[src/rtl/store_monitor.sv]
// store_monitor: store-bus verdict monitor with a store log; define STORE_MONITOR_X_CHECK_EN to fail on X/Z store inputs
module store_monitor #(
    parameter logic [31:0] PASS_ADDR      = 32'd100,
    parameter logic [31:0] PASS_DATA      = 32'd25,
    parameter int          TIMEOUT_CYCLES = 10000,
    parameter int          LOG_DEPTH      = 8
) (
    input  logic        clk,
    input  logic        reset,
    input  logic        MemWrite,
    input  logic [31:0] DataAdr,
    input  logic [31:0] WriteData,
    input  logic        log_rd,
    output logic        done,
    output logic        pass,
    output logic        fail,
    output logic        timeout,
    output logic [15:0] store_count,
    output logic [31:0] cycle_count,
    output logic        log_valid,
    output logic [31:0] log_addr,
    output logic [31:0] log_data,
    output logic        log_overflow
);
    localparam int AW = $clog2(LOG_DEPTH);

    typedef enum logic [1:0] {S_RUN, S_PASS, S_FAIL, S_TIMEOUT} state_t;

    state_t        state, state_n;
    logic [AW-1:0] wr_ptr, rd_ptr;
    logic [AW:0]   occ;
    logic [31:0]   mem_addr [LOG_DEPTH];
    logic [31:0]   mem_data [LOG_DEPTH];
    logic          run, x_bad, store, terminal, full, pop, push_ok;

    assign run = state == S_RUN;
`ifdef STORE_MONITOR_X_CHECK_EN
    assign x_bad = run && ($isunknown(MemWrite) ||
                   (MemWrite === 1'b1 && ($isunknown(DataAdr) || $isunknown(WriteData))));
`else
    assign x_bad = 1'b0;
`endif
    assign store    = run && MemWrite && !x_bad;
    assign terminal = store && DataAdr == PASS_ADDR;
    assign full     = occ == (AW+1)'(LOG_DEPTH);
    assign pop      = log_rd && occ != '0;
    assign push_ok  = store && (!full || pop);

    assign done      = !run;
    assign pass      = state == S_PASS;
    assign fail      = state == S_FAIL;
    assign timeout   = state == S_TIMEOUT;
    assign log_valid = occ != '0;
    assign log_addr  = log_valid ? mem_addr[rd_ptr] : '0;
    assign log_data  = log_valid ? mem_data[rd_ptr] : '0;

    // Verdict: X fault, then terminal store, then timeout; terminal states hold
    always_comb begin
        state_n = state;
        if (run)
            state_n = x_bad    ? S_FAIL :
                      terminal ? (WriteData == PASS_DATA ? S_PASS : S_FAIL) :
                      cycle_count == 32'(TIMEOUT_CYCLES - 1) ? S_TIMEOUT : S_RUN;
    end

    // State, counters and log pointers
    always_ff @(posedge clk or posedge reset) begin
        if (reset) begin
            state        <= S_RUN;
            cycle_count  <= '0;
            store_count  <= '0;
            wr_ptr       <= '0;
            rd_ptr       <= '0;
            occ          <= '0;
            log_overflow <= 1'b0;
        end else begin
            state <= state_n;
            if (run)
                cycle_count <= cycle_count + 32'd1;
            if (store && store_count != 16'hFFFF)
                store_count <= store_count + 16'd1;
            if (push_ok)
                wr_ptr <= wr_ptr + 1'b1;
            if (pop)
                rd_ptr <= rd_ptr + 1'b1;
            occ <= occ + (AW+1)'(push_ok) - (AW+1)'(pop);
            if (store && full && !pop)
                log_overflow <= 1'b1;
        end
    end

    // Log storage; contents are masked by log_valid so no reset is needed
    always_ff @(posedge clk) begin
        if (push_ok) begin
            mem_addr[wr_ptr] <= DataAdr;
            mem_data[wr_ptr] <= WriteData;
        end
    end

`ifdef STORE_MONITOR_X_CHECK_EN
    // Report unknown store inputs that forced the FAIL verdict
    always @(posedge clk) begin
        if (!reset && x_bad)
            $error("store_monitor: unknown store input MemWrite=%b DataAdr=%h WriteData=%h",
                   MemWrite, DataAdr, WriteData);
    end
`endif
endmodule

[config.mk]
export PLATFORM = asap7
export DESIGN_NAME = store_monitor
export DESIGN_NICKNAME = d
export VERILOG_FILES = /design/src/rtl/store_monitor.sv
export SDC_FILE = /design/constraint.sdc
export NUM_CORES = 1
export LEC_CHECK = 0
export BUFFER_PORTS_ARGS = -buffer_cell BUFx2_ASAP7_75t_R
export CORE_MARGIN = 1
export CORE_UTILIZATION = 35
export CORNER = BC
export DETAILED_ROUTE_END_ITERATION = 12
export PLACE_DENSITY_LB_ADDON = 0.05
export SLEW_MARGIN = 20
export SYNTH_ARGS = -nofsm -noshare
export SYNTH_HDL_FRONTEND = slang
export SYNTH_SLANG_ARGS = --single-unit
[constraint.sdc]
# times in ps, capacitances in fF
create_clock -name clk -period 432 [get_ports clk]
set_input_delay 64.8 -clock clk [delete_from_list [all_inputs] [get_ports clk]]
set_output_delay 64.8 -clock clk [all_outputs]
set_load 1 [all_outputs]
==> results of run 1 <==
==> per-stage QoR <==
step | hold slack [ps] | util | power (W)
after floorplan | 37.80 | - | 0.008817
after global placement | 39.46 | 0.3625 | 0.009700
after detailed placement | 40.24 | 0.3625 | 0.009722
after CTS | 4.276 | 0.3763 | 0.01143
after global routing | 8.566 | 0.3765 | 0.01178
final | 12.69 | 0.3765 | 0.01137
==> worst paths after layout <==
path / from / end / slack, ps
setup / recovery: rd_ptr[0] / log_addr[2] / 19
max in group asynchronous: reset / cycle_count[26] / 349
setup reg to reg: state[0] / mem_addr[4][8] / 104
hold / removal: WriteData[3] / mem_data[5][3] / 13
hold reg to reg: store_count[15] / store_count[15] / 40
min in group asynchronous: reset / store_count[11] / 32
==> cell families (layout without fill, tap and decap cells) <==
family                   count (synthesis)  in the layout  synth area share
AO/OA/AOI/OAI                          793            793            0.1995
adder cells (fa/ha/maj)                  1              1         0.0005191
buffers and inverters                  633            628           0.09429
other                                    1             61         0.0001112
AND/OR/NAND/NOR                       1080           1080            0.2485
flip-flops                             573            573            0.4385
XOR/XNOR                                45             45           0.01861
==> synth_stat cells (all sizes together), types with 3 or more instances <==
| library cell | n |
|---|---|
| DFFHQN | 512 |
| AO21 | 452 |
| NOR2 | 338 |
| NAND2 | 325 |
| INV | 323 |
| BUF | 310 |
| OA211 | 259 |
| OR3 | 152 |
| AND4 | 124 |
| AND3 | 72 |
| OA21 | 66 |
| DFFASRHQN | 61 |
| XNOR2 | 44 |
| OR4 | 37 |
| AND2 | 14 |
| OAI21 | 13 |
| OR5 | 11 |
| OR2 | 3 |
==> critical path, cell delays in order, from the launching register on <==
cell and delay [ps]:
DFFASRHQNx1 39, BUFx3 20, BUFx6f 17, BUFx24 22, NAND2x1 39, OA211x2 25
OR3x1 13, AND3x1 18, BUFx2 14
==> cell type report <==
class | instances | area (um^2) | area share
timing repair buffer | 244 | 20.69 | 0.04942
tie | 61 | 2.668 | 0.006373
tap | 308 | 8.981 | 0.02145
multi-input combinational | 1919 | 184.3 | 0.4402
sequential | 573 | 172.4 | 0.4118
inverter | 323 | 14.22 | 0.03395
clock buffer | 54 | 14.46 | 0.03455
clock inverter | 7 | 0.9185 | 0.002194
==> layer usage <==
metal,vias to the layer above,track usage,part of all wire
M5,0,0.01608,0.021
M3,1138,0.1839,0.47
M2,15250,0.2227,0.44
M7,-,0,0
M4,150,0.02228,0.069
M1,10400,-,-
M6,0,0,0
==> power groups by stage <==
stage | Combinational (W) | Sequential [W] | Clock [W]
floorplan | 0.00449 | 0.00433 | 0
global placement | 0.00530 | 0.00440 | 0
detailed placement | 0.00532 | 0.00440 | 0
CTS | 0.00534 | 0.00434 | 0.00174
global route | 0.00561 | 0.00437 | 0.00180
finish | 0.00533 | 0.00432 | 0.00172
==> flip-flops by register name, summed over array words and instances, names as in the netlist <==
signal / cells
mem_addr: 256
mem_data: 256
cycle_count: 32
store_count: 16
occ: 4
rd_ptr: 3
wr_ptr: 3
state: 2
log_overflow: 1
==> repair_timing <==
action,CTS,global route
setup buffers,0,2
hold buffers,0,0
setup endpoints to repair,0,1
==> results.json, run 1 <==
{
  "status": "complete, no violations",
  "drive_gt1_frac": 0.2238,
  "clk_path_buf_depth": 3,
  "yosysTopAreaCell": "DFFHQNx1",
  "clkTransAtPathRegs_ps": 17,
  "ctsResizeCount": 0,
  "drt-vias-per-instance": 7.720,
  "drt_first_iter_violations": 592,
  "synth_seq_cells": 573,
  "wl_m2_um": 4309,
  "critical_path.max_fanout": 86,
  "synth_top_area_frac": 0.3797,
  "avgSynthCellArea_um2": 0.1258,
  "timing.final.hold_violations": 0,
  "cts-buffers-inserted": 34,
  "grt_pass1_wl_um": 14450,
  "wl_m3_um": 4682,
  "post-route-period-util": 0.9565,
  "gp_congestion": 0.5365,
  "path_class": "flop to output pin",
  "preCtsSetupSlack_ps": 112.3,
  "insertion_delay_ps": 75,
  "comb_power_share": 0.469,
  "port_buffers": 185,
  "n_fill_cell": 5386,
  "rsz0062_at_grt": "false",
  "nets": 3225,
  "globalRouteTotalUtil": 0.09141,
  "power_density_nw_per_um2": 27150,
  "leakagePower_nw": 253.2,
  "grt_max_degree": 130,
  "period_minus_slack_ps": 413.2,
  "die_h_um": 35.52,
  "critPathRequiredTime_ps": 367,
  "dr.pass1.iters": 4,
  "p_int_w": 0.007423,
  "setup_tns_ps": 0,
  "slew_headroom": 0.2496,
  "stdcell_count": 3489,
  "p_sw_frac": 0.3470,
  "synth_area_leaders": "DFFHQNx1 38%, AO21x1 10%, OA211x2 7.7%",
  "ir_drop_uv": 8541,
  "ys.flop_type": "DFFHQNx1",
  "wl_um": 9877,
  "arrival_ps": 348,
  "placedCellCount": 3426,
  "layout_common_cells": "512 x DFFHQNx1, 452 x AO21x1, 338 x NOR2x1",
  "cts_root_buffer": "BUFx8",
  "pwr-share-clk": 0.151,
  "report.final.slew_viol_count": 0,
  "fmax_mhz": 2420,
  "synth_async_sr_flop_share": 0.1065,
  "critPathCaptureType": "output pin",
  "min_path_cells": 2,
  "avgRoutedWirePerCell_um": 2.831,
  "startpoint_type": "flop",
  "power_switching_w": 0.003944,
  "timing.final.ws_setup_ps": 18.80,
  "hold_class": "input pin to flop",
  "syn_area_um2": 393.2,
  "die_w_um": 35.52,
  "antenna_left": 0,
  "io_pins": 186,
  "clkSinkCount": 573,
  "grt_remaining_overflow": 0,
  "synthCells": 3126,
  "htreeDepth": 2,
  "rows": 123,
  "yosysWarnings": 1,
  "setup_viol": 0,
  "fin_worst_skew_ps": 8.448,
  "p_seq_frac": 0.380,
  "dpl.hpwl_um": 5880,
  "worstRegToRegCells": 6,
  "grt_pass1_vias": 24040,
  "num_antenna_cells": 0,
  "cts_tree": "built",
  "m4_length_um": 677,
  "cap_viol_max_count": 0,
  "worst_pin_slew_ps": 240.1,
  "ys_seq_area_frac": 0.4385,
  "final_cell_area_um2": 418.7,
  "placed_area_um2": 403.1,
  "vias": 26940,
  "final_common_cell": "DFFHQNx1",
  "start_util": 0.3537,
  "dieArea_um2": 1262,
  "coreArea_um2": 1112,
  "yosysUniqueCellTypes": 32,
  "area_growth_syn_to_layout_pct": 6.470,
  "post-route-drc-count": 0
}
No activity file was read; power rests on OpenSTA's default activity.
==> inputs of run 2 (changes only) <==
- CORE_UTILIZATION: 35 -> 40
==> results.json, run 2 (synthesized netlist as in run 1, its figures left out) <==
{
  "cts_root_buffer": "BUFx8",
  "dr.pass1.iters": 4,
  "fin_worst_skew_ps": 10.32,
  "ctsResizeCount": 0,
  "grt_pass1_vias": 24390,
  "path_class": "flop to output pin",
  "critPathCaptureType": "output pin",
  "cap_viol_max_count": 0,
  "fmax_mhz": 2525,
  "num_antenna_cells": 0,
  "cts-buffers-inserted": 31,
  "p_seq_frac": 0.387,
  "slowest_stage": "DFFASRHQNx1",
  "leakagePower_nw": 250.0,
  "gp_congestion": 0.5355,
  "die_h_um": 33.35,
  "critical_path.max_fanout": 25,
  "port_buffers": 185,
  "report.final.slew_viol_count": 0,
  "startpoint_type": "flop",
  "drt-vias-per-instance": 7.753,
  "cts_setup_buffers": 0,
  "avgRoutedWirePerCell_um": 2.715,
  "grt_remaining_overflow": 0,
  "timing.final.hold_violations": 0,
  "coreArea_um2": 972.5,
  "dieArea_um2": 1112,
  "worstSetupStartpoint": "occ[1]",
  "wl_um": 9406,
  "n_fill_cell": 4822,
  "final_common_cell": "DFFHQNx1",
  "hold_class": "input pin to flop",
  "grt_pass1_wl_um": 14000,
  "rr_endpoint": "occ[2]",
  "drive_gt1_frac": 0.2226,
  "worstRegToRegCells": 9,
  "critical_path.max_stage_delay_ps": 53,
  "p_int_w": 0.007260,
  "rsz0062_at_grt": "false",
  "rr_startpoint": "occ[1]",
  "globalRouteTotalUtil": 0.09819,
  "pwr-share-clk": 0.138,
  "nets": 3222,
  "regToRegSetupSlack_ps": 112,
  "grt_max_degree": 130,
  "hold_buffers": 4,
  "worst_pin_slew_ps": 226.8,
  "area_growth_syn_to_layout_pct": 5.588,
  "layout_common_cells": "512 x DFFHQNx1, 452 x AO21x1, 338 x NOR2x1",
  "crit_chain": "NAND3x1, NOR2x1, INVx2, BUFx3, AND3x1, BUFx2",
  "ir_drop_uv": 10380,
  "comb_power_share": 0.474,
  "critPathRequiredTime_ps": 367,
  "power_switching_w": 0.003896,
  "power_density_nw_per_um2": 26870,
  "io_pins": 186,
  "die_w_um": 33.35,
  "whs_ps": 5.142,
  "clk_path_buf_depth": 3,
  "cts_tree": "built",
  "period_minus_slack_ps": 396.0,
  "reg_top3": "mem_addr x256, mem_data x256, cycle_count x32",
  "htreeDepth": 1,
  "slew_headroom": 0.2913,
  "clkSinkCount": 573,
  "rows": 115,
  "arrival_ps": 331,
  "endpoint": "log_addr[10]",
  "fin_util": 0.4269,
  "antenna_left": 0,
  "status": "complete, no violations",
  "post-route-period-util": 0.9167,
  "p_sw_frac": 0.3492,
  "post-route-drc-count": 0,
  "vias": 26860,
  "setup_tns_ps": 0,
  "setup_viol": 0,
  "insertion_delay_ps": 82,
  "drt_first_iter_violations": 567,
  "clkTransAtPathRegs_ps": 16,
  "dpl.hpwl_um": 5493,
  "start_util": 0.4043
}
run 2: cell types whose count changed in the layout (fill, tap and decap cells not counted):
cell	before	now
BUFx4f	4	10
BUFx16f	32	28
BUFx2	189	193
BUFx12	4	2
BUFx24	4	2
BUFx3	29	27
BUFx6f	30	28
BUFx8	6	4
INVx2	6	8
CKINVDCx16	1	0
INVx3	4	3
INVx4	1	0
INVx5	1	0
INVx8	0	1
run 2: stage by stage:
stage	area, um^2	setup slack, ps	total power, W	cells
after global placement	401.9	121.3	0.009645	3404
after CTS	415.2	30.29	0.01119	3464
after floorplan	395.8	183.5	0.008817	3186
final	415.2	36.01	0.01116	3464
after detailed placement	401.9	118.0	0.009670	3404
after global routing	415.2	21.52	0.01155	3464
run 2: worst min-delay path by stage:
stage	slack (ps)	endpoint	from	depth (start not counted)
detailed placement	40	store_count[15]	store_count[15]	1
finish	5	mem_addr[5][20]	DataAdr[20]	2
global placement	40	store_count[15]	store_count[15]	1
CTS	0.05	mem_data[1][8]	WriteData[8]	2
global route	0.4	mem_addr[1][11]	DataAdr[11]	2
floorplan	38	store_count[15]	store_count[15]	1
run 2: power groups by stage:
stage	clock network [W]	registers (W)	logic (W)
2_1_floorplan	0	0.00433	0.00449
3_3_place_gp	0	0.00439	0.00526
3_5_place_dp	0	0.00439	0.00528
4_1_cts	0.00156	0.00433	0.00530
5_1_grt	0.00162	0.00437	0.00556
6_report	0.00154	0.00432	0.00529
run 2: critical path, delay by kind of cell, from the launching register on:
family,cells,cell delay (ps)
buffers and inverters,3,95
flip-flops,1,53
AND/OR/NAND/NOR,3,86
run 2: final cells by class:
class                   instances  area, um^2  area share
clock buffers                  50       12.48     0.03006
clock inverters                 6      0.4811    0.001159
inverters                     323       14.22     0.03424
multi-input cells            1919       184.3      0.4439
flip-flops and latches        573       172.4      0.4153
well taps                     288       8.398     0.02023
tie cells                      61       2.668    0.006426
repair buffers                244       20.22     0.04871
run 2: per-layer routing:
layer	up-vias	wire length [um]	global-route usage
M1	10390	-	-
M2	15150	4119	0.2456
M3	1188	4377	0.1950
M4	138	722	0.02400
M5	0	186	0.01376
M6	0	0	0
M7	-	0	0
==> inputs of run 3 (changes only) <==
--- a/config.mk
+++ b/config.mk
@@ -12,2 +12,3 @@
 export DETAILED_ROUTE_END_ITERATION = 12
+export MAX_ROUTING_LAYER = M5
 export PLACE_DENSITY_LB_ADDON = 0.05
==> constraint.sdc (replaced) <==
# times in ps, capacitances in fF
create_clock -name clk -period 432 [get_ports clk]
set_input_delay 43.2 -clock clk [delete_from_list [all_inputs] [get_ports clk]]
set_output_delay 43.2 -clock clk [all_outputs]
set_load 1 [all_outputs]
==> results.json, run 3 (synthesized netlist as in run 1, its figures left out) <==
{
  "vias": 27320,
  "clkTransAtPathRegs_ps": 14,
  "startpoint_type": "flop",
  "num_antenna_cells": 0,
  "period_minus_slack_ps": 385.9,
  "critical_path.max_stage_delay_ps": 52,
  "ir_drop_uv": 11830,
  "gp_congestion": 0.5876,
  "fin_worst_skew_ps": 6.964,
  "comb_power_share": 0.472,
  "crit_chain": "NAND3x1, NOR2x1, INVx2, BUFx3, AND3x1, BUFx2",
  "globalRouteTotalUtil": 0.1290,
  "insertion_delay_ps": 71,
  "n_fill_cell": 4951,
  "start_util": 0.4043,
  "fmax_mhz": 2592,
  "p_int_w": 0.007338,
  "clk_path_buf_depth": 3,
  "power_switching_w": 0.003904,
  "cts_tree": "built",
  "rsz0062_at_grt": "false",
  "report.final.slew_viol_count": 0,
  "p_sw_frac": 0.3473,
  "leakagePower_nw": 253.9,
  "setup_viol": 0,
  "regArea_um2": 172.4,
  "status": "complete, no violations",
  "placed_area_um2": 402.0,
  "power_density_nw_per_um2": 26690,
  "slew_headroom": 0.2463,
  "wl_um": 9432,
  "reg_top3": "mem_addr x256, mem_data x256, cycle_count x32",
  "grt_remaining_overflow": 0,
  "clkSinkCount": 573,
  "drt-vias-per-instance": 7.730,
  "drt_first_iter_violations": 577,
  "cts-buffers-inserted": 34,
  "final_cell_area_um2": 421.2,
  "arrival_ps": 343,
  "slowest_stage": "DFFASRHQNx1",
  "final_common_cell": "DFFHQNx1",
  "worst_pin_slew_ps": 241.2,
  "wl_m2_um": 4131,
  "path_class": "flop to output pin",
  "pwr-share-clk": 0.143,
  "coreArea_um2": 972.5,
  "avgRoutedWirePerCell_um": 2.668,
  "die_h_um": 33.35,
  "dieArea_um2": 1112,
  "port_buffers": 185,
  "setup_tns_ps": 0,
  "post-route-drc-count": 0,
  "grt_pass1_wl_um": 14050,
  "worstRegToRegCells": 6,
  "grt_pass1_vias": 24740,
  "cts_setup_buffers": 0,
  "critPathRequiredTime_ps": 389,
  "cts_root_buffer": "BUFx8",
  "m4_length_um": 690,
  "rows": 115,
  "area_growth_syn_to_layout_pct": 7.111,
  "die_w_um": 33.35,
  "htreeDepth": 2,
  "layout_common_cells": "512 x DFFHQNx1, 452 x AO21x1, 338 x NOR2x1",
  "nets": 3291,
  "hold_class": "input pin to asynchronous set/reset pin",
  "dpl.hpwl_um": 5524,
  "dr.pass1.iters": 4,
  "io_pins": 186,
  "cap_viol_max_count": 0,
  "wl_m3_um": 4389,
  "multi_input_area_um2": 184.3,
  "critPathCaptureType": "output pin",
  "p_seq_frac": 0.386,
  "grt_max_degree": 130,
  "drive_gt1_frac": 0.2396,
  "antenna_left": 0,
  "post-route-period-util": 0.8932,
  "timing.final.hold_violations": 0,
  "whs_ps": 3.212,
  "critical_path.max_fanout": 33
}
==> run 3: cell types whose count changed in the layout (fill, tap and decap cells not counted) <==
cell and change:
INVx2 -2, INVx8 -1, BUFx16f +4, BUFx4f -5, BUFx24 -1, BUFx5 +1, BUFx8 +1, BUFx3 +1
CKINVDCx10 +1, INVx4 +1, BUFx2 +71
==> run 3: worst max-delay path, delay by kind of cell (launching register included) <==
| family | cells | cell delay (ps) |
|---|---|---|
| AND/OR/NAND/NOR | 3 | 87 |
| flip-flops | 1 | 52 |
| buffers and inverters | 3 | 106 |
==> run 3: routing by layer <==
layer	GRT usage	share of wire	vias to the layer above
M4	0.01902	0.073	151
M3	0.1950	0.47	1294
M2	0.2518	0.44	15350
M1	-	-	10530
M6	-	0	0
M5	0.01740	0.023	0
M7	-	0	-
==> run 3: area by class of cell <==
cell class,instances,area share
Multi-Input combinational cell,1919,0.4376
Sequential cell,573,0.4094
Timing Repair Buffer,310,0.05947
Inverter,323,0.03375
Clock buffer,56,0.03199
Tap cell,288,0.01994
Tie cell,61,0.006335
Clock inverter,5,0.001558
==> run 3: metrics by stage <==
| step | instances | total power [W] | utilization | worst slack (ps) |
|---|---|---|---|---|
| after floorplan | 3186 | 0.008817 | - | 187.1 |
| after global placement | 3405 | 0.009658 | 0.4134 | 128.3 |
| after detailed placement | 3405 | 0.009688 | 0.4134 | 124.1 |
| after CTS | 3534 | 0.01129 | 0.4330 | 43.62 |
| after global routing | 3535 | 0.01165 | 0.4331 | 32.29 |
| final | 3535 | 0.01124 | 0.4331 | 46.14 |
==> run 3: power by group through the flow <==
stage | Combinational [W] | Sequential, W | Clock, W
6_report | 0.00531 | 0.00433 | 0.00160
5_1_grt | 0.00558 | 0.00438 | 0.00168
4_1_cts | 0.00532 | 0.00434 | 0.00162
3_5_place_dp | 0.00529 | 0.00440 | 0
3_3_place_gp | 0.00526 | 0.00440 | 0
2_1_floorplan | 0.00449 | 0.00433 | 0
==> run 3: timing repair <==
action | CTS | global route
hold buffers | 68 | 1
gates resized for setup | 0 | 0
hold endpoints to repair | 408 | 3
==> run 3: path summary, 6_finish.rpt <==
kind	start	slack, ps	endpoint
worst max-delay path	occ[1]	46	log_data[2]
worst min-delay path	reset	3	store_count[2]
worst max register to register	state[0]	107	mem_addr[2][5]
worst min register to register	store_count[15]	41	store_count[15]
max in group asynchronous	reset	331	cycle_count[29]
min in group clk	WriteData[9]	5	mem_data[2][9]
